This design was run with a modified .lib file in place of the original IHP SG13G2 PDK's. Gate delays, capacitances and power were changed (see the excerpt below), so these are not the results of the original IHP SG13G2. The PDK's .lef, .gds and wire RC files are unchanged.

$ cat src/rtl/de10_bus_pkg.sv
// Shared constants for the DE10-Lite bus request/response controller:
// region tags, state encoding and default widths.
package de10_bus_pkg;

    localparam int unsigned ADDR_W_DEF = 32;
    localparam int unsigned DATA_W_DEF = 32;
    localparam int unsigned TAG_W      = 10;
    localparam int unsigned TMO_CNT_W  = 8;

    localparam logic [TAG_W-1:0] TAG_SDRAM  = 10'h0;
    localparam logic [TAG_W-1:0] TAG_PERIPH = 10'h1;

    localparam int unsigned STATE_W = 3;

    typedef enum logic [STATE_W-1:0] {
        S_IDLE        = 3'd0,
        S_WAIT_SDRAM  = 3'd1,
        S_WAIT_PERIPH = 3'd2,
        S_RESP        = 3'd3,
        S_ERR         = 3'd4
    } state_e;

endpackage

$ cat src/rtl/de10_bus_resp_ctrl_timeout_ctr.sv
// Wait-cycle counter: flags the cycle whose un-acked edge would reach LIMIT.
module de10_bus_timeout_ctr
    import de10_bus_pkg::*;
#(
    parameter int unsigned LIMIT = 255
) (
    input  logic clk,
    input  logic rst_n,
    input  logic clear_i,
    input  logic enable_i,
    output logic expired_c
);

    logic [TMO_CNT_W-1:0] cnt_q, cnt_d;

    // Combinational so the FSM can abort on the very edge the limit is reached.
    assign expired_c = enable_i && (cnt_q == TMO_CNT_W'(LIMIT - 1));

    always_comb begin
        cnt_d = cnt_q;
        if (clear_i) begin
            cnt_d = '0;
        end else if (enable_i) begin
            cnt_d = cnt_q + TMO_CNT_W'(1);
        end
    end

    always_ff @(posedge clk or negedge rst_n) begin
        if (!rst_n) begin
            cnt_q <= '0;
        end else begin
            cnt_q <= cnt_d;
        end
    end

endmodule

$ cat src/rtl/de10_bus_resp_ctrl.sv
// CPU data-port controller for the SDRAM and peripheral targets.
// Optional hung-target abort is enabled with `define DE10_BUS_TIMEOUT_EN.
module de10_bus_resp_ctrl
    import de10_bus_pkg::*;
#(
    parameter int unsigned ADDR_W         = ADDR_W_DEF,
    parameter int unsigned DATA_W         = DATA_W_DEF,
    parameter int unsigned TIMEOUT_CYCLES = 255
) (
    input  logic              clk,
    input  logic              rst_n,
    input  logic              cpu_req,
    input  logic              cpu_we,
    input  logic [ADDR_W-1:0] cpu_addr,
    input  logic [DATA_W-1:0] cpu_wdata,
    output logic [DATA_W-1:0] cpu_rdata,
    output logic              cpu_ready,
    output logic              cpu_err,
    output logic              sdram_sel,
    output logic              periph_sel,
    output logic              tgt_we,
    output logic [ADDR_W-1:0] tgt_addr,
    output logic [DATA_W-1:0] tgt_wdata,
    input  logic              sdram_ack,
    input  logic              periph_ack,
    input  logic [DATA_W-1:0] sdram_rdata,
    input  logic [DATA_W-1:0] periph_rdata
);

    state_e            state_q, state_d;
    logic [DATA_W-1:0] rdata_q, rdata_d;
    logic              ready_q, ready_d;
    logic              err_q, err_d;
    logic              sdram_sel_q, sdram_sel_d;
    logic              periph_sel_q, periph_sel_d;
    logic              we_q, we_d;
    logic [ADDR_W-1:0] addr_q, addr_d;
    logic [DATA_W-1:0] wdata_q, wdata_d;
    logic [TAG_W-1:0]  tag_c;
    logic              timeout_c;

    assign tag_c = cpu_addr[ADDR_W-1 -: TAG_W];

`ifdef DE10_BUS_TIMEOUT_EN
    logic wait_c;
    logic ack_c;

    assign wait_c = (state_q == S_WAIT_SDRAM) || (state_q == S_WAIT_PERIPH);
    assign ack_c  = ((state_q == S_WAIT_SDRAM) && sdram_ack) ||
                    ((state_q == S_WAIT_PERIPH) && periph_ack);

    de10_bus_timeout_ctr #(
        .LIMIT (TIMEOUT_CYCLES)
    ) u_timeout_ctr (
        .clk       (clk),
        .rst_n     (rst_n),
        .clear_i   (!wait_c),
        .enable_i  (wait_c && !ack_c),
        .expired_c (timeout_c)
    );
`else
    logic unused_timeout_c;

    assign unused_timeout_c = ^TIMEOUT_CYCLES;
    assign timeout_c        = 1'b0;
`endif

    // Next state and next registered outputs; selects and pulses default low.
    always_comb begin
        state_d      = state_q;
        rdata_d      = '0;
        ready_d      = 1'b0;
        err_d        = 1'b0;
        sdram_sel_d  = 1'b0;
        periph_sel_d = 1'b0;
        we_d         = we_q;
        addr_d       = addr_q;
        wdata_d      = wdata_q;

        case (state_q)
            S_IDLE: begin
                if (cpu_req) begin
                    we_d    = cpu_we;
                    addr_d  = cpu_addr;
                    wdata_d = cpu_wdata;
                    if (tag_c == TAG_SDRAM) begin
                        state_d     = S_WAIT_SDRAM;
                        sdram_sel_d = 1'b1;
                    end else if (tag_c == TAG_PERIPH) begin
                        state_d      = S_WAIT_PERIPH;
                        periph_sel_d = 1'b1;
                    end else begin
                        state_d = S_ERR;
                        ready_d = 1'b1;
                        err_d   = 1'b1;
                    end
                end
            end
            S_WAIT_SDRAM: begin
                if (sdram_ack) begin
                    state_d = S_RESP;
                    ready_d = 1'b1;
                    rdata_d = we_q ? '0 : sdram_rdata;
                end else if (timeout_c) begin
                    state_d = S_ERR;
                    ready_d = 1'b1;
                    err_d   = 1'b1;
                end else begin
                    sdram_sel_d = 1'b1;
                end
            end
            S_WAIT_PERIPH: begin
                if (periph_ack) begin
                    state_d = S_RESP;
                    ready_d = 1'b1;
                    rdata_d = we_q ? '0 : periph_rdata;
                end else if (timeout_c) begin
                    state_d = S_ERR;
                    ready_d = 1'b1;
                    err_d   = 1'b1;
                end else begin
                    periph_sel_d = 1'b1;
                end
            end
            S_RESP:  state_d = S_IDLE;
            S_ERR:   state_d = S_IDLE;
            default: state_d = S_IDLE;
        endcase
    end

    always_ff @(posedge clk or negedge rst_n) begin
        if (!rst_n) begin
            state_q      <= S_IDLE;
            rdata_q      <= '0;
            ready_q      <= 1'b0;
            err_q        <= 1'b0;
            sdram_sel_q  <= 1'b0;
            periph_sel_q <= 1'b0;
            we_q         <= 1'b0;
            addr_q       <= '0;
            wdata_q      <= '0;
        end else begin
            state_q      <= state_d;
            rdata_q      <= rdata_d;
            ready_q      <= ready_d;
            err_q        <= err_d;
            sdram_sel_q  <= sdram_sel_d;
            periph_sel_q <= periph_sel_d;
            we_q         <= we_d;
            addr_q       <= addr_d;
            wdata_q      <= wdata_d;
        end
    end

    assign cpu_rdata  = rdata_q;
    assign cpu_ready  = ready_q;
    assign cpu_err    = err_q;
    assign sdram_sel  = sdram_sel_q;
    assign periph_sel = periph_sel_q;
    assign tgt_we     = we_q;
    assign tgt_addr   = addr_q;
    assign tgt_wdata  = wdata_q;

endmodule

$ cat config.mk
export PLATFORM = ihp-sg13g2
export DESIGN_NAME = de10_bus_resp_ctrl
export DESIGN_NICKNAME = d
export VERILOG_FILES = /design/src/rtl/de10_bus_pkg.sv /design/src/rtl/de10_bus_resp_ctrl_timeout_ctr.sv /design/src/rtl/de10_bus_resp_ctrl.sv
export SDC_FILE = /design/constraint.sdc
export NUM_CORES = 1
export LEC_CHECK = 0
export BUFFER_PORTS_ARGS = -buffer_cell sg13g2_buf_2
export CAP_MARGIN = 5
export CELL_PAD_IN_SITES_DETAIL_PLACEMENT = 1
export CELL_PAD_IN_SITES_GLOBAL_PLACEMENT = 2
export CORE_UTILIZATION = 28
export CTS_CLUSTER_DIAMETER = 80
export DETAILED_ROUTE_END_ITERATION = 8
export HOLD_SLACK_MARGIN = 0.1
export LIB_FILES = /design/modified/sg13g2_stdcell_typ_1p20V_25C.lib
export PLACE_DENSITY_LB_ADDON = 0.1
export SLEW_MARGIN = 25
export SYNTH_ARGS = -nofsm -noshare
export SYNTH_HDL_FRONTEND = slang
export SYNTH_SLANG_ARGS = --single-unit
$ cat constraint.sdc
create_clock -name clk -period 0.8 [get_ports clk]
set_input_delay 0.12 -clock clk [delete_from_list [all_inputs] [get_ports clk]]
set_output_delay 0.12 -clock clk [all_outputs]
set_load 0.03 [all_outputs]
$ cat ihp-sg13g2_excerpts/config.mk
# Excerpt of ihp-sg13g2/config.mk
# A value set with ?= is a default, which the design's own settings replace.
export DONT_USE_CELLS += \
sg13g2_lgcp_1 \
sg13g2_sighold \
sg13g2_slgcp_1 \
sg13g2_dfrbp_2
export IO_PLACER_V ?= Metal2
export IO_PLACER_H ?= Metal3
export CORE_MARGIN ?= 17.5
export PLACE_DENSITY ?= 0.65
export MIN_ROUTING_LAYER    ?= Metal2
export MAX_ROUTING_LAYER    ?= Metal5
$ cat ihp-sg13g2_excerpts/tech.lef
# Excerpt of ihp-sg13g2/lef/sg13g2_tech.lef
LAYER Metal2
  TYPE ROUTING ;
  DIRECTION VERTICAL ;
  PITCH 0.48 ;
  WIDTH 0.20 ;
END Metal2
LAYER Metal3
  TYPE ROUTING ;
  DIRECTION HORIZONTAL ;
  PITCH 0.42 ;
  WIDTH 0.20 ;
END Metal3
LAYER Metal4
  TYPE ROUTING ;
  DIRECTION VERTICAL ;
  PITCH 0.48 ;
  WIDTH 0.20 ;
END Metal4
LAYER Metal5
  TYPE ROUTING ;
  DIRECTION HORIZONTAL ;
  PITCH 0.42 ;
  WIDTH 0.20 ;
END Metal5
# Excerpt of ihp-sg13g2/lef/sg13g2_stdcell.lef
SITE CoreSite
  CLASS CORE ;
  SIZE 0.48 BY 3.78 ;
END CoreSite
$ cat ihp-sg13g2_excerpts/setRC.tcl
# Excerpt of ihp-sg13g2/setRC.tcl
# Resistance in kohm and capacitance in pF, per um of wire. Final timing uses extracted values instead.
set_layer_rc -layer Metal2 -resistance 2.53519E-03 -capacitance 1.69121E-04
set_layer_rc -layer Metal3 -resistance 1.54329E-03 -capacitance 1.82832E-04
set_layer_rc -layer Metal4 -resistance 6.31424E-04 -capacitance 1.66454E-04
set_layer_rc -layer Metal5 -resistance 6.84051E-04 -capacitance 8.57431E-05
set_wire_rc -signal -resistance 2.07259E-03 -capacitance 1.73072E-04
set_wire_rc -clock -resistance 2.48603E-03 -capacitance 1.44812E-04
$ cat ihp-sg13g2_excerpts/modified/cells.lib
/* modified .lib (not the original values) */
/* An excerpt, not the whole library; the values are the modified ones that the flow read. Cells:
   for some kinds of gate, the type with the most total area after synthesis of the first run. It
   also covers part of the worst setup path after layout of the first run. Some of that path's arcs
   have their delay table, with only the index points near the path's slews and loads. Where several
   tables fit an arc's edges, the slowest sets its delay; tables that set no delay on this path are
   left out. Further tables are examples, with their first few index points only. Everything else is
   left out. */
/* /design/modified/sg13g2_stdcell_typ_1p20V_25C.lib (modified) */
library (sg13g2_stdcell_typ_1p20V_25C) {
  delay_model : table_lookup;
  capacitive_load_unit (1,pf);
  leakage_power_unit : "1pW";
  time_unit : "1ns";
  voltage_unit : "1V";
  nom_voltage : 1.2;
  power_lut_template (POWER_7x7ds1) {
    variable_1 : input_transition_time;
    variable_2 : total_output_net_capacitance;
  }
  lu_table_template (TIMING_DELAY_7x7ds1) {
    variable_1 : input_net_transition;
    variable_2 : total_output_net_capacitance;
  }
  power_lut_template (passive_POWER_7x1ds1) {
    variable_1 : input_transition_time;
  }
  cell (sg13g2_a22oi_1) {
    area : 10.8486;
    cell_leakage_power : 87.485;
    pin (Y) {
      direction : "output";
      function : "!((A1*A2)+(B1*B2))";
      timing () {
        related_pin : "A1";
        timing_sense : negative_unate;
        timing_type : combinational;
        cell_rise (TIMING_DELAY_7x7ds1) {
          index_1 ("0.0186, 0.0966");
          index_2 ("0.001, 0.0234");
          values ( \
            "0.0378527, 0.129885", \
            "0.0574196, 0.153199" \
          );
        }
      }
      internal_power () {
        related_pin : "B2";
        rise_power (POWER_7x7ds1) {
          index_1 ("0.0186, 0.0966, 0.174");
          index_2 ("0.001, 0.0234");
          values ( \
            "0.00509872, 0.00558018", \
            "0.00457695, 0.00513464", \
            "0.00468021, 0.0050964" \
          );
        }
      }
    }
    pin (A1) {
      direction : "input";
      capacitance : 0.00431402;
      rise_capacitance : 0.00428199;
      fall_capacitance : 0.00434604;
    }
    pin (A2) {
      direction : "input";
      capacitance : 0.00430301;
      rise_capacitance : 0.00437441;
      fall_capacitance : 0.00423162;
    }
    pin (B1) {
      direction : "input";
      capacitance : 0.00422264;
      rise_capacitance : 0.00441332;
      fall_capacitance : 0.00403197;
    }
    pin (B2) {
      direction : "input";
      capacitance : 0.00419139;
      rise_capacitance : 0.00427952;
      fall_capacitance : 0.00410328;
    }
  }
  cell (sg13g2_and2_2) {
    area : 10.8864;
    cell_leakage_power : 86.2312;
    pin (X) {
      direction : "output";
      function : "(A*B)";
      timing () {
        related_pin : "B";
        timing_sense : positive_unate;
        timing_type : combinational;
        cell_rise (TIMING_DELAY_7x7ds1) {
          index_1 ("0.0186, 0.0966, 0.174");
          index_2 ("0.001, 0.0468");
          values ( \
            "0.10193, 0.193777", \
            "0.141583, 0.234263", \
            "0.170637, 0.265388" \
          );
        }
      }
    }
    pin (A) {
      direction : "input";
      capacitance : 0.00324946;
      rise_capacitance : 0.00325458;
      fall_capacitance : 0.00324433;
    }
    pin (B) {
      direction : "input";
      capacitance : 0.00326812;
      rise_capacitance : 0.0033426;
      fall_capacitance : 0.00319364;
    }
  }
  cell (sg13g2_buf_2) {
    area : 9.072;
    pin (X) {
      direction : "output";
      function : "A";
      timing () {
        related_pin : "A";
        timing_sense : positive_unate;
        timing_type : combinational;
        cell_rise (TIMING_DELAY_7x7ds1) {
          index_1 ("0.0186, 0.0966");
          index_2 ("0.001, 0.0468");
          values ( \
            "0.0392478, 0.0883414", \
            "0.0654559, 0.115306" \
          );
        }
      }
    }
    pin (A) {
      direction : "input";
      capacitance : 0.00280261;
      rise_capacitance : 0.00284941;
      fall_capacitance : 0.00275581;
    }
  }
  cell (sg13g2_buf_8) {
    area : 23.5872;
    cell_leakage_power : 464.102;
    pin (X) {
      direction : "output";
      function : "A";
      timing () {
        related_pin : "A";
        timing_sense : positive_unate;
        timing_type : combinational;
        cell_rise (TIMING_DELAY_7x7ds1) {
          index_1 ("0.0186, 0.0966");
          index_2 ("0.001, 0.1872");
          values ( \
            "0.0391093, 0.0900977", \
            "0.0655749, 0.117387" \
          );
        }
      }
    }
    pin (A) {
      direction : "input";
      capacitance : 0.00916538;
      rise_capacitance : 0.00931847;
      fall_capacitance : 0.00901231;
    }
  }
  cell (sg13g2_dfrbpq_1) {
    area : 48.9888;
    cell_leakage_power : 224.627;
    pin (Q) {
      direction : "output";
      function : "IQ";
    }
    pin (CLK) {
      direction : "input";
      capacitance : 0.00310204;
      rise_capacitance : 0.00332567;
      fall_capacitance : 0.00284114;
      internal_power () {
        rise_power (passive_POWER_7x1ds1) {
          index_1 ("0.0186, 0.0966, 0.174");
          values ( \
            "0.0152446, 0.0147115, 0.0147479" \
          );
        }
      }
    }
    pin (D) {
      direction : "input";
      capacitance : 0.00158997;
      rise_capacitance : 0.00157867;
      fall_capacitance : 0.00160129;
    }
    pin (RESET_B) {
      direction : "input";
      capacitance : 0.00569706;
      rise_capacitance : 0.00570818;
      fall_capacitance : 0.00568779;
    }
    ff (IQ,IQN) {
      clear : "RESET_B'";
      clocked_on : "CLK";
      next_state : "D";
    }
  }
  cell (sg13g2_dfrbpq_2) {
    area : 50.8032;
    pin (Q) {
      direction : "output";
      function : "IQ";
      timing () {
        related_pin : "CLK";
        timing_sense : non_unate;
        timing_type : rising_edge;
        cell_fall (TIMING_DELAY_7x7ds1) {
          index_1 ("0.0186, 0.0966, 0.174");
          index_2 ("0.001, 0.0468, 0.078");
          values ( \
            "0.130101, 0.178752, 0.206098", \
            "0.159411, 0.208006, 0.235381", \
            "0.179157, 0.227748, 0.255126" \
          );
        }
      }
    }
    pin (CLK) {
      direction : "input";
      capacitance : 0.00311255;
      rise_capacitance : 0.00333656;
      fall_capacitance : 0.0028512;
    }
    pin (D) {
      direction : "input";
      capacitance : 0.00159407;
      rise_capacitance : 0.00158293;
      fall_capacitance : 0.00160523;
    }
    pin (RESET_B) {
      direction : "input";
      capacitance : 0.00574641;
      rise_capacitance : 0.00575801;
      fall_capacitance : 0.00573674;
    }
    ff (IQ,IQN) {
      clear : "RESET_B'";
      clocked_on : "CLK";
      next_state : "D";
    }
  }
  cell (sg13g2_inv_1) {
    area : 5.4432;
    cell_leakage_power : 28.3514;
    pin (Y) {
      direction : "output";
      function : "!(A)";
      timing () {
        related_pin : "A";
        timing_sense : negative_unate;
        timing_type : combinational;
        cell_rise (TIMING_DELAY_7x7ds1) {
          index_1 ("0.0186, 0.0966");
          index_2 ("0.001, 0.0234");
          values ( \
            "0.0162461, 0.0670686", \
            "0.0314684, 0.100629" \
          );
        }
      }
    }
    pin (A) {
      direction : "input";
      capacitance : 0.00312552;
      rise_capacitance : 0.00318193;
      fall_capacitance : 0.00306912;
    }
  }
  cell (sg13g2_mux2_1) {
    area : 18.144;
    cell_leakage_power : 108.389;
    pin (X) {
      direction : "output";
      function : "(!S*A0)+(S*A1)";
      timing () {
        related_pin : "S";
        timing_sense : negative_unate;
        timing_type : combinational;
        when : "(A0 * !A1)";
        cell_fall (TIMING_DELAY_7x7ds1) {
          index_1 ("0.0186, 0.0966, 0.174");
          index_2 ("0.001, 0.0234");
          values ( \
            "0.170487, 0.251761", \
            "0.21155, 0.292736", \
            "0.237717, 0.318758" \
          );
        }
      }
      internal_power () {
        related_pin : "S";
        rise_power (POWER_7x7ds1) {
          index_1 ("0.0186, 0.0966, 0.174");
          index_2 ("0.001, 0.0234");
          values ( \
            "0.0170643, 0.0177799", \
            "0.0168926, 0.0175719", \
            "0.016834, 0.0173801" \
          );
        }
      }
    }
    pin (A0) {
      direction : "input";
      capacitance : 0.00291958;
      rise_capacitance : 0.00296416;
      fall_capacitance : 0.00287498;
    }
    pin (A1) {
      direction : "input";
      capacitance : 0.00302884;
      rise_capacitance : 0.00307325;
      fall_capacitance : 0.00298444;
    }
    pin (S) {
      direction : "input";
      capacitance : 0.00530283;
      rise_capacitance : 0.00535142;
      fall_capacitance : 0.00525423;
    }
  }
  cell (sg13g2_nand2b_1) {
    area : 9.072;
    cell_leakage_power : 84.8879;
    pin (Y) {
      direction : "output";
      function : "!(!A_N*B)";
      timing () {
        related_pin : "A_N";
        timing_sense : positive_unate;
        timing_type : combinational;
        cell_rise (TIMING_DELAY_7x7ds1) {
          index_1 ("0.0186, 0.0966, 0.174");
          index_2 ("0.001, 0.0234");
          values ( \
            "0.0604243, 0.136373", \
            "0.0991117, 0.175723", \
            "0.123511, 0.200823" \
          );
        }
      }
    }
    pin (A_N) {
      direction : "input";
      capacitance : 0.00334085;
      rise_capacitance : 0.00338543;
      fall_capacitance : 0.00329627;
    }
    pin (B) {
      direction : "input";
      capacitance : 0.0045078;
      rise_capacitance : 0.00468413;
      fall_capacitance : 0.00433149;
    }
  }
  cell (sg13g2_nor2_1) {
    area : 7.2576;
    cell_leakage_power : 58.0465;
    pin (Y) {
      direction : "output";
      function : "!(A+B)";
    }
    pin (A) {
      direction : "input";
      capacitance : 0.0044698;
      rise_capacitance : 0.0044279;
      fall_capacitance : 0.00451169;
    }
    pin (B) {
      direction : "input";
      capacitance : 0.00429102;
      rise_capacitance : 0.00439937;
      fall_capacitance : 0.00418265;
    }
  }
  cell (sg13g2_nor2b_2) {
    area : 12.7008;
    pin (Y) {
      direction : "output";
      function : "!(A+!B_N)";
      timing () {
        related_pin : "A";
        timing_sense : negative_unate;
        timing_type : combinational;
        cell_rise (TIMING_DELAY_7x7ds1) {
          index_1 ("0.0186, 0.0966, 0.174");
          index_2 ("0.001, 0.0468, 0.078");
          values ( \
            "0.0233486, 0.126858, 0.19539", \
            "0.038992, 0.153705, 0.222343", \
            "0.0468944, 0.179225, 0.248842" \
          );
        }
      }
    }
    pin (A) {
      direction : "input";
      capacitance : 0.00833733;
      rise_capacitance : 0.00856713;
      fall_capacitance : 0.00810754;
    }
    pin (B_N) {
      direction : "input";
      capacitance : 0.00394029;
      rise_capacitance : 0.00400578;
      fall_capacitance : 0.0038748;
    }
  }
  cell (sg13g2_o21ai_1) {
    area : 9.072;
    cell_leakage_power : 55.7216;
    pin (Y) {
      direction : "output";
      function : "!((A1+A2)*B1)";
      timing () {
        related_pin : "A1";
        timing_sense : negative_unate;
        timing_type : combinational;
        cell_rise (TIMING_DELAY_7x7ds1) {
          index_1 ("0.0186, 0.0966");
          index_2 ("0.001, 0.0234");
          values ( \
            "0.0828835, 0.277297", \
            "0.118232, 0.31748" \
          );
        }
      }
    }
    pin (A1) {
      direction : "input";
      capacitance : 0.0047876;
      rise_capacitance : 0.00491914;
      fall_capacitance : 0.00465607;
    }
    pin (A2) {
      direction : "input";
      capacitance : 0.00474365;
      rise_capacitance : 0.00500911;
      fall_capacitance : 0.0044782;
    }
    pin (B1) {
      direction : "input";
      capacitance : 0.00455767;
      rise_capacitance : 0.00468546;
      fall_capacitance : 0.00442989;
    }
  }
  cell (sg13g2_or4_1) {
    area : 14.5152;
    cell_leakage_power : 52.1258;
    pin (X) {
      direction : "output";
      function : "(A+B+C+D)";
      timing () {
        related_pin : "A";
        timing_sense : positive_unate;
        timing_type : combinational;
        cell_rise (TIMING_DELAY_7x7ds1) {
          index_1 ("0.0186, 0.0966");
          index_2 ("0.001, 0.0234");
          values ( \
            "0.0641725, 0.130331", \
            "0.105098, 0.171112" \
          );
        }
      }
    }
    pin (A) {
      direction : "input";
      capacitance : 0.00364887;
      rise_capacitance : 0.00366744;
      fall_capacitance : 0.0036303;
    }
    pin (B) {
      direction : "input";
      capacitance : 0.00352098;
      rise_capacitance : 0.00357047;
      fall_capacitance : 0.0034715;
    }
    pin (C) {
      direction : "input";
      capacitance : 0.00347479;
      rise_capacitance : 0.00354667;
      fall_capacitance : 0.00340292;
    }
    pin (D) {
      direction : "input";
      capacitance : 0.00335903;
      rise_capacitance : 0.00350606;
      fall_capacitance : 0.00321199;
    }
  }
}
# results with the modified .lib
# --- The excerpt's cells in the synthesized netlist of the first run ---
synth_cells_by_type:
  columns: ["lib_cell", "n", "total_area_um2"]
  rows:
  - ["dfrbpq_1", 104, 5094.8]
  - ["mux2_1", 65, 1179.4]
  - ["a22oi_1", 34, 368.9]
  - ["nor2_1", 37, 268.5]
  - ["buf_8", 9, 212.3]
  - ["buf_2", 4, 36.3]
  - ["o21ai_1", 4, 36.3]
  - ["or4_1", 2, 29.0]
  - ["nand2b_1", 3, 27.2]
  - ["nor2b_2", 1, 12.7]
  - ["and2_2", 1, 10.9]
  - ["inv_1", 2, 10.9]
  - ["other types (13)", 23, 275.8]
  - ["total", 289, 7562.9]

# --- Cell delays on the worst setup path of the routed design of the first run ---
# Loads are pin plus wire capacitance. Wire resistance can move a delay away from a plain table lookup.
layout_path_start:
  kind: "register -> register"
  launch_clock_arrival_ns: 0.2049
layout_path_arcs:
  columns: ["lib_cell", "pins", "edge_in_out", "wire_delay_in_ns", "in_slew_ns", "fanout", "output_load_pF", "cell_delay_ns"]
  rows:
  - ["dfrbpq_2", "CLK->Q", "rise->fall", 0.0000, 0.0197, 5, 0.0263, 0.1571]
  - ["nor2b_2", "A->Y", "fall->rise", 0.0005, 0.0413, 2, 0.0074, 0.0428]
  - ["and2_2", "B->X", "rise->rise", 0.0001, 0.0386, 4, 0.0269, 0.1641]
  - ["buf_2", "A->X", "rise->rise", 0.0000, 0.0828, 3, 0.0170, 0.0781]
  - ["buf_8", "A->X", "rise->rise", 0.0001, 0.0325, 8, 0.0568, 0.0586]
  - ["mux2_1", "S->X", "rise->fall", 0.0012, 0.0284, 1, 0.0041, 0.1870]
layout_capture:
  t_arrival_ns: 0.8946
  t_required_ns: 0.9101
  path_slack_ns: 0.0155

# results with the modified .lib
==> flow_summary.yaml, run 1 <==
run_status:
  status: "complete, but fails checks"
  violations: "fanout limit"
sta:
  tightest_slew_ns: 0.191
  fmax_mhz: 1270
  relSlewSlack: 0.924
  finalMaxSlewViolations: 0
  setup_violations: 0
  drv_fanout: 1
  finalHoldViolations: 0
  timing.hold.ws_ns: 0.118
  worst_clock_skew_ns: 0.00158
  rsz0062_at_grt: "true"
  period_share: 0.981
  layout_min_cycle_time_ns: 0.785
placement:
  post_dp_cell_area_sq_um: 10200
  dp_hpwl_um: 16600
  placed_cells: 578
  gp_congestion: 0.590
  io_buffers: 234
clock_tree:
  clk_pin_slew_ns: 0.02
  numCtsBuffers: 17
  clock-sinks: 104
  htree_levels: 4
  worstSkewPairLatency_ns: 0.20
  clk_path_buf_depth: 2
  clockRootBuffer: "buf_8"
  cts_tree: "built"
routing:
  drt_iter0_markers: 154
  vias: 3867
  ant_nets: 0
  vias_per_cell: 5.26
  drcViolationCount: 0
  avgRoutedWirePerCell_um: 31.1
  firstDrtPassIters: 4
  metal4_length_um: 170
  metal3_length_um: 10300
  wirelength_metal2_um: 12400
  postRouteWirelength_um: 22900
global_route:
  overflow: 0
  grt_pass1_wl_um: 33900
  grt_util_all_layers: 0.0778
  grt_antenna_before_repair: 0
  grt_max_degree: 17
  grt_pass1_vias: 4365
job:
  drv_cap: 0
critical_path:
  worstPathRequired_ns: 0.91
  path_class: "flip-flop to flip-flop"
  critPathCaptureType: "flip-flop"
  cp_max_fo: 8
  startpoint_type: "flip-flop"
  cp_data_arrival_time_ns: 0.89
synthesis:
  netlist_area_sq_um: 7560
  synth.distinct_cells: 25
  synth-seq-cells: 104
  yosys_warnings: 1
  synth_fp_nets: 423
  syn_inst: 289
  synth.avg_cell_area_sq_um: 26.2
  yosysSeqAreaShare: 0.674
floorplan:
  num_io_pins: 235
  initial_core_util: 0.284
  tap_cells: 0
  fp.dieH_um: 199
  rows: 43
  coreArea_sq_um: 26600
  die_w_um: 199
  die-area_sq_um: 39700
finish:
  area_growth_pct: 75.1
  finalNonFillerCells: 735
  drive_gt1_frac: 0.419
  final_common_cell: "buf_2"
  final_area_sq_um: 13200
  final_cell_mix: "255 x buf_2, 122 x dlygate4sd3_1, 102 x dfrbpq_1, 65 x mux2_1"
  fin_util: 0.498
  diodes: 0
  nets: 863
power_and_ir_drop:
  max-vdd-ir-drop_mv: 25.5
  p_per_area_nw_per_um2: 2360
  finalPower_w: 0.0313
  power.leakage_nw: 529
hold_path:
  min_path_type: "input port to flip-flop"
==> synth_stat cells <==
master,instances,area [sq um]
nor3_2,2,32.7
buf_16,1,45.4
nor2_2,2,21.8
or4_1,2,29.0
buf_1,4,29.0
mux2_1,65,1180
or3_1,1,12.7
o21ai_1,4,36.3
buf_2,4,36.3
nor2b_2,1,12.7
buf_8,9,212
dfrbpq_1,104,5090
nand2_2,1,10.9
inv_1,2,10.9
a21oi_1,2,18.1
nand2b_1,3,27.2
nor2_1,37,269
nand3_1,2,18.1
a21o_1,1,12.7
a22oi_1,34,369
buf_4,2,29.0
nor3_1,2,18.1
and2_2,1,10.9
nand2_1,2,14.5
nand3b_1,1,12.7
==> area by class of cell <==
class | instances | area (sq um)
fillers | 1626 | 13400
repair buffers | 441 | 5230
flip-flops and latches | 104 | 5100
multi-input cells | 163 | 2110
clock buffers | 17 | 749
clock inverters | 8 | 43.5
inverters | 2 | 10.9
==> sequential cells by signal (all words and copies together), names as in the netlist <==
register,cells
cpu_ready,1
tgt_we,1
tgt_addr,32
cpu_rdata,32
state_q,3
periph_sel,1
tgt_wdata,32
cpu_err,1
sdram_sel,1
==> routing by layer <==
metal,vias to the layer above,share of wire,global-route usage
Metal3,31,0.45,0.125
Metal2,1828,0.54,0.193
Metal1,2008,-,-
Metal4,0,0.0074,0
Metal5,-,0,0
==> kinds of logic after synthesis <==
| logic type | count (synthesis) | synth area share |
|---|---|---|
| and+or+nand+nor | 57 | 0.0648 |
| buffers and inverters | 22 | 0.0480 |
| DFF | 104 | 0.674 |
| muxes | 65 | 0.156 |
| AOI/OAI and AO/OA | 41 | 0.0576 |
==> stage by stage <==
step	setup TNS (ns)	setup slack, ns
2_1_floorplan	-0.777	-0.0227
3_3_place_gp	-1.20	-0.0422
3_5_place_dp	-2.16	-0.0678
4_1_cts	-0.0000205	-0.0000205
5_1_grt	-0.607	-0.0303
6_report	0	0.0155
==> critical path: stages, from the launching register on <==
cell and delay [ns]:
dfrbpq_2 0.16, nor2b_2 0.04, and2_2 0.16, buf_2 0.08, buf_8 0.06, mux2_1 0.19
==> final timing paths <==
kind / slack [ns] / to / from / cells after the start
worst min-delay path: 0.12 / tgt_addr[24] / cpu_addr[24] / 2
worst max register to register: 0.02 / tgt_wdata[13] / state_q[1] / 5
worst max-delay path: 0.02 / tgt_wdata[13] / state_q[1] / 5
max in group asynchronous: 0.42 / tgt_wdata[1] / rst_n / 3
worst min register to register: 0.29 / tgt_addr[11] / tgt_addr[11] / 1
min in group asynchronous: 0.17 / tgt_wdata[27] / rst_n / 2
==> where the power goes <==
group	switching, W	internal [W]
clock network	0.00163	0.00481
registers	0.000676	0.0134
logic	0.00405	0.00669
==> timing repair <==
item	4_1_cts	5_1_grt
hold buffers	122	1
setup buffers	6	5
endpoints found under the hold margin	92	1
pin swaps	1	8
endpoints found under the setup margin	41	73
resized for setup	4	18
No activity file was read; power rests on OpenSTA's default activity.
==> run 2: changes to the inputs <==
--- a/config.mk
+++ b/config.mk
@@ -5,16 +5,17 @@
 export SDC_FILE = /design/constraint.sdc
 export NUM_CORES = 1
 export LEC_CHECK = 0
+export ABC_AREA = 1
 export BUFFER_PORTS_ARGS = -buffer_cell sg13g2_buf_2
 export CAP_MARGIN = 5
 export CELL_PAD_IN_SITES_DETAIL_PLACEMENT = 1
 export CELL_PAD_IN_SITES_GLOBAL_PLACEMENT = 2
-export CORE_UTILIZATION = 28
-export CTS_CLUSTER_DIAMETER = 80
+export CORE_UTILIZATION = 26
+export CTS_CLUSTER_DIAMETER = 100
 export DETAILED_ROUTE_END_ITERATION = 8
 export HOLD_SLACK_MARGIN = 0.1
 export LIB_FILES = /design/modified/sg13g2_stdcell_typ_1p20V_25C.lib
-export PLACE_DENSITY_LB_ADDON = 0.1
+export PLACE_DENSITY_LB_ADDON = 0.25
 export SLEW_MARGIN = 25
 export SYNTH_ARGS = -nofsm -noshare
 export SYNTH_HDL_FRONTEND = slang
# results with the modified .lib
==> flow_summary.yaml, run 2 <==
synthesis:
  yosysTopAreaCellShare: 0.663
  synth_fp_nets: 565
  syn_inst: 431
  netlist_area_sq_um: 7680
  synth.avg_cell_area_sq_um: 17.8
  synth_most_common_cell: "nor2_1"
  synth.distinct_cells: 17
  synth_area_leaders: "dfrbpq_1 66%, nor2_1 10%, a21oi_1 8.4%"
  yosys_warnings: 1
  synthTopCellsByCount: "107 x nor2_1, 104 x dfrbpq_1, 76 x inv_1, 71 x a21oi_1, 32 x a22oi_1"
  synth-seq-cells: 104
  yosysSeqAreaShare: 0.663
  synthFlopType: "dfrbpq_1"
  synth_top_cell_by_area: "dfrbpq_1"
power_and_ir_drop:
  power.leakage_nw: 593
  p_switching_w: 0.00662
  p_sw_frac: 0.227
  p_per_area_nw_per_um2: 2160
  p_clk_frac: 0.222
  max-vdd-ir-drop_mv: 28.9
  p_comb_frac: 0.310
  finalPower_w: 0.0291
  pwr-share-seq: 0.469
  internal-power_w: 0.0225
sta:
  layout_min_cycle_time_ns: 0.761
  fmax_mhz: 1310
  finalHoldViolations: 0
  drv_fanout: 1
  rsz0062_at_grt: "true"
  setup_tns_ns: 0
  setup_violations: 0
  worst_clock_skew_ns: 0.00270
  timing.hold.ws_ns: 0.140
  relSlewSlack: 0.930
  tightest_slew_ns: 0.177
  period_share: 0.951
  finalMaxSlewViolations: 0
global_route:
  grt_util_all_layers: 0.0788
  grt_antenna_before_repair: 0
  overflow: 0
  grt_pass1_wl_um: 37300
  grt_max_degree: 17
  grt_pass1_vias: 5072
critical_path:
  path_cells: "nor2_2 -> inv_2 -> nor2_2 -> and2_1 -> buf_8 -> buf_8 -> a22oi_1 -> nor2_1"
  path_class: "flip-flop to flip-flop"
  worstRegToRegCells: 8
  max_stage_delay_ns: 0.15
  r2r_end: "cpu_rdata[3]"
  r2r_start: "state_q[2]"
  cp_data_arrival_time_ns: 0.87
  critPathTopFamily: "simple AND/OR/NAND/NOR gates"
  crit_buf_inv: 3
  rrSetupSlack_ns: 0.04
  critPathCaptureType: "flip-flop"
  cp_slowest_cell: "dfrbpq_2"
  cp_max_fo: 8
  worstPathRequired_ns: 0.91
  startpoint_type: "flip-flop"
routing:
  firstDrtPassIters: 4
  postRouteWirelength_um: 25000
  vias: 4475
  ant_nets: 0
  drcViolationCount: 0
  vias_per_cell: 5.10
  drt_iter0_markers: 131
  avgRoutedWirePerCell_um: 28.5
floorplan:
  die-area_sq_um: 42800
  initial_core_util: 0.264
  fp.dieH_um: 207
  rows: 45
  coreArea_sq_um: 29100
  tap_cells: 0
  die_w_um: 207
  num_io_pins: 235
finish:
  area_growth_pct: 75.9
  final_common_cell: "buf_2"
  final_cell_mix: "246 x buf_2, 130 x dlygate4sd3_1, 102 x dfrbpq_1, 89 x nor2_1, 83 x inv_1"
  drive_gt1_frac: 0.364
  fill_cells: 1941
  diodes: 0
  nets: 1006
  finalNonFillerCells: 878
clock_tree:
  clockRootBuffer: "buf_8"
  clock-sinks: 104
  htree_levels: 4
  clk_pin_slew_ns: 0.02
  cts_tree: "built"
  clk_path_buf_depth: 2
  numCtsBuffers: 17
  worstSkewPairLatency_ns: 0.21
placement:
  placed_cells: 717
  dp_hpwl_um: 17900
  io_buffers: 234
  gp_congestion: 0.619
job:
  drv_cap: 0
hold_path:
  min_from: "periph_ack"
  whs_path_depth: 5
  min_path_type: "input port to flip-flop"
  whs_endpoint: "periph_sel"
run_status:
  status: "complete, but fails checks"
  violations: "fanout limit"
## run 2: cell count changes in the layout (fill, tap and decap cells not counted), sizes merged, moves of 3 or more
cell         change
inv             +75
a21oi           +69
nor2            +69
mux2            -65
dlygate4sd3      +8
o21ai            -4
nand2b           -3
## run 2: cell type report
class	count	area, sq um	share of cell area
Clock buffer	17	749	0.0554
Inverter	77	423	0.0313
Timing Repair Buffer	447	5210	0.385
Clock inverter	8	43.5	0.00322
Multi-Input combinational cell	225	2000	0.148
Sequential cell	104	5100	0.377
## run 2: worst reg2reg max path: cells and delay by family, from the launching register on
kind,cells,stage delay (ns)
AOI/OAI and AO/OA,1,0.05
DFF,1,0.15
and+or+nand+nor,4,0.29
buffers and inverters,3,0.17
## run 2: power groups by stage
| stage | Sequential, W | Combinational (W) | Clock [W] |
|---|---|---|---|
| after global routing | 0.0138 | 0.00961 | 0.00675 |
| after global placement | 0.0137 | 0.00801 | 0 |
| final | 0.0137 | 0.00902 | 0.00646 |
| after detailed placement | 0.0137 | 0.00810 | 0 |
| after CTS | 0.0137 | 0.00876 | 0.00659 |
| after floorplan | 0.0151 | 0.00286 | 0 |
## run 2: how the worst max path moves through the flow
stage	from	end	slack, ns	cells past startpoint
after floorplan	state_q[2]	cpu_rdata[12]	0.07	8
after global placement	state_q[0]	cpu_rdata[15]	0.007	7
after detailed placement	state_q[2]	cpu_rdata[20]	-0.03	8
after CTS	cpu_addr[31]	state_q[0]	0.0001	8
after global routing	state_q[2]	tgt_wdata[0]	-0.005	8
final	state_q[2]	cpu_rdata[3]	0.04	8
## run 2: cell families (layout without fill, tap and decap cells)
kind of cell,Yosys count,in the layout,synth area share
simple gates,122,122,0.120
flops,104,104,0.663
compound gates,103,103,0.129
buf+inv,102,549,0.0879
## run 2: repair_timing
action	in CTS	in global routing
hold buffers	130	0
endpoints found under the hold margin	98	0
cloned	0	0
setup buffers	3	3
pin swaps	1	4
resized for setup	2	32
setup endpoints to repair	14	89
## run 2: per-layer routing
layer / part of all wire / routed length (um) / GRT usage / vias to the layer above
Metal5: 0 / 0 / 0 / -
Metal4: 0.027 / 683 / 0.00385 / 0
Metal3: 0.45 / 11300 / 0.127 / 73
Metal2: 0.52 / 13000 / 0.191 / 2062
Metal1: - / - / - / 2340
## run 2: stage by stage
stage | util | instance area, sq um | setup WS, ns
after global routing | 0.464 | 13500 | -0.00545
after floorplan | - | 7680 | 0.0695
final | 0.464 | 13500 | 0.0388
after global placement | 0.357 | 10400 | 0.00663
after CTS | 0.458 | 13400 | 0.000135
after detailed placement | 0.357 | 10400 | -0.0254
==> run 3: changes to the inputs <==
==> constraint.sdc (replaced) <==
create_clock -name clk -period 0.8 [get_ports clk]
set_input_delay 0.12 -clock clk [delete_from_list [all_inputs] [get_ports clk]]
set_output_delay 0.12 -clock clk [all_outputs]
set_load 0.05 [all_outputs]
# results with the modified .lib
==> flow_summary.yaml, run 3 (same netlist as run 2, synthesis figures left out) <==
run_status:
  status: "complete, but fails checks"
  violations: "fanout limit"
clock_tree:
  clk_pin_slew_ns: 0.02
  htree_levels: 4
  clock-sinks: 104
  worstSkewPairLatency_ns: 0.22
  clk_path_buf_depth: 2
  clockRootBuffer: "buf_8"
  cts_tree: "built"
  numCtsBuffers: 17
floorplan:
  initial_core_util: 0.264
  rows: 45
  fp.dieH_um: 207
  tap_cells: 0
  die-area_sq_um: 42800
  die_w_um: 207
  coreArea_sq_um: 29100
  num_io_pins: 235
routing:
  postRouteWirelength_um: 25500
  metal3_length_um: 11500
  wirelength_metal2_um: 13600
  drt_iter0_markers: 105
  avgRoutedWirePerCell_um: 29.0
  drcViolationCount: 0
  firstDrtPassIters: 4
  ant_nets: 0
  vias_per_cell: 5.11
  metal4_length_um: 380
  vias: 4501
power_and_ir_drop:
  p_comb_frac: 0.340
  power.leakage_nw: 594
  finalPower_w: 0.0305
  p_clk_frac: 0.212
  internal-power_w: 0.0226
  max-vdd-ir-drop_mv: 19.7
  p_switching_w: 0.00788
  pwr-share-seq: 0.448
  p_per_area_nw_per_um2: 2250
  p_sw_frac: 0.258
placement:
  io_buffers: 234
  dp_slack_ns: -0.0344
  gp_congestion: 0.602
  post_dp_cell_area_sq_um: 10400
  dp_hpwl_um: 17900
finish:
  final_area_sq_um: 13600
  final_common_cell: "buf_2"
  diodes: 0
  fin_util: 0.466
  drive_gt1_frac: 0.368
  final_cell_mix: "243 x buf_2, 131 x dlygate4sd3_1, 102 x dfrbpq_1, 85 x nor2_1, 83 x inv_1"
  nets: 1009
  area_growth_pct: 76.7
global_route:
  grt_max_degree: 17
  grt_util_all_layers: 0.0797
  overflow: 0
  grt_pass1_vias: 5072
  grt_pass1_wl_um: 37800
  grt_antenna_before_repair: 0
sta:
  finalMaxSlewViolations: 0
  period_share: 0.994
  fmax_mhz: 1260
  layout_min_cycle_time_ns: 0.795
  rsz0062_at_grt: "true"
  finalHoldViolations: 0
  tightest_slew_ns: 0.189
  setup_tns_ns: 0
  setup_violations: 0
  drv_fanout: 1
  relSlewSlack: 0.925
  worst_slack_ns: 0.00465
  worst_clock_skew_ns: 0.0159
critical_path:
  rrSetupSlack_ns: 0.005
  max_stage_delay_ns: 0.15
  worstPathRequired_ns: 0.93
  path_cells: "nor2_2 -> inv_2 -> nor2_2 -> nand2_2 -> buf_8 -> buf_1 -> buf_4 -> buf_2 -> nor2_1 -> a21oi_1"
  path_common_cell: "nor2_2"
  path_class: "flip-flop to flip-flop"
  cp_max_fo: 8
  cp_data_arrival_time_ns: 0.92
  critPathCaptureType: "flip-flop"
  cp_slowest_cell: "dfrbpq_2"
  startpoint_type: "flip-flop"
job:
  drv_cap: 0
hold_path:
  min_path_type: "input port to flip-flop"
-- run 3: worst max-delay path: cells and delay by family (launching register included) --
family | cells | cell delay (ns)
flip-flops | 1 | 0.15
buffers and inverters | 5 | 0.29
AO/OA/AOI/OAI | 1 | 0.02
AND/OR/NAND/NOR | 4 | 0.25
-- run 3: timing repair --
item / in CTS / in global routing
gates resized for setup: 2 / 35
setup endpoints to repair: 29 / 64
hold endpoints to repair: 101 / 0
hold buffers: 131 / 0
setup buffers: 3 / 5
pin swaps: 1 / 7
-- run 3: area by class of cell --
cell class              count  area (sq um)
fillers                  1929         15600
multi-input cells         225          2000
inverters                  77           423
clock buffers              17           749
flip-flops and latches    104          5100
repair buffers            450          5260
clock inverters             8          43.5
-- run 3: power by group through the flow --
stage / Combinational, W / Sequential (W) / Clock (W)
floorplan: 0.00287 / 0.0164 / 0
global placement: 0.00926 / 0.0137 / 0
detailed placement: 0.00937 / 0.0137 / 0
CTS: 0.0101 / 0.0137 / 0.00657
global route: 0.0110 / 0.0138 / 0.00679
finish: 0.0104 / 0.0137 / 0.00645
-- run 3: routing by layer --
metal | share of wire | GRT usage
Metal2 | 0.53 | 0.195
Metal3 | 0.45 | 0.129
Metal4 | 0.015 | 0.00177
Metal5 | 0.00027 | 0
-- run 3: final timing paths --
| path | startpoint | to | depth (start not counted) |
|---|---|---|---|
| min in group asynchronous | rst_n | cpu_rdata[5] | 2 |
| hold / removal | periph_ack | periph_sel | 5 |
| hold reg to reg | tgt_wdata[31] | tgt_wdata[31] | 2 |
| setup / recovery | state_q[2] | tgt_addr[15] | 10 |
| setup reg to reg | state_q[2] | tgt_addr[15] | 10 |
| max in group asynchronous | rst_n | cpu_rdata[21] | 5 |
-- run 3: through the flow --
stage | hold slack (ns) | cells
final | 0.132 | 881
after global routing | 0.105 | 881
after CTS | 0.126 | 876
after detailed placement | 0.215 | 717
after global placement | 0.212 | 716
after floorplan | 0.196 | 431
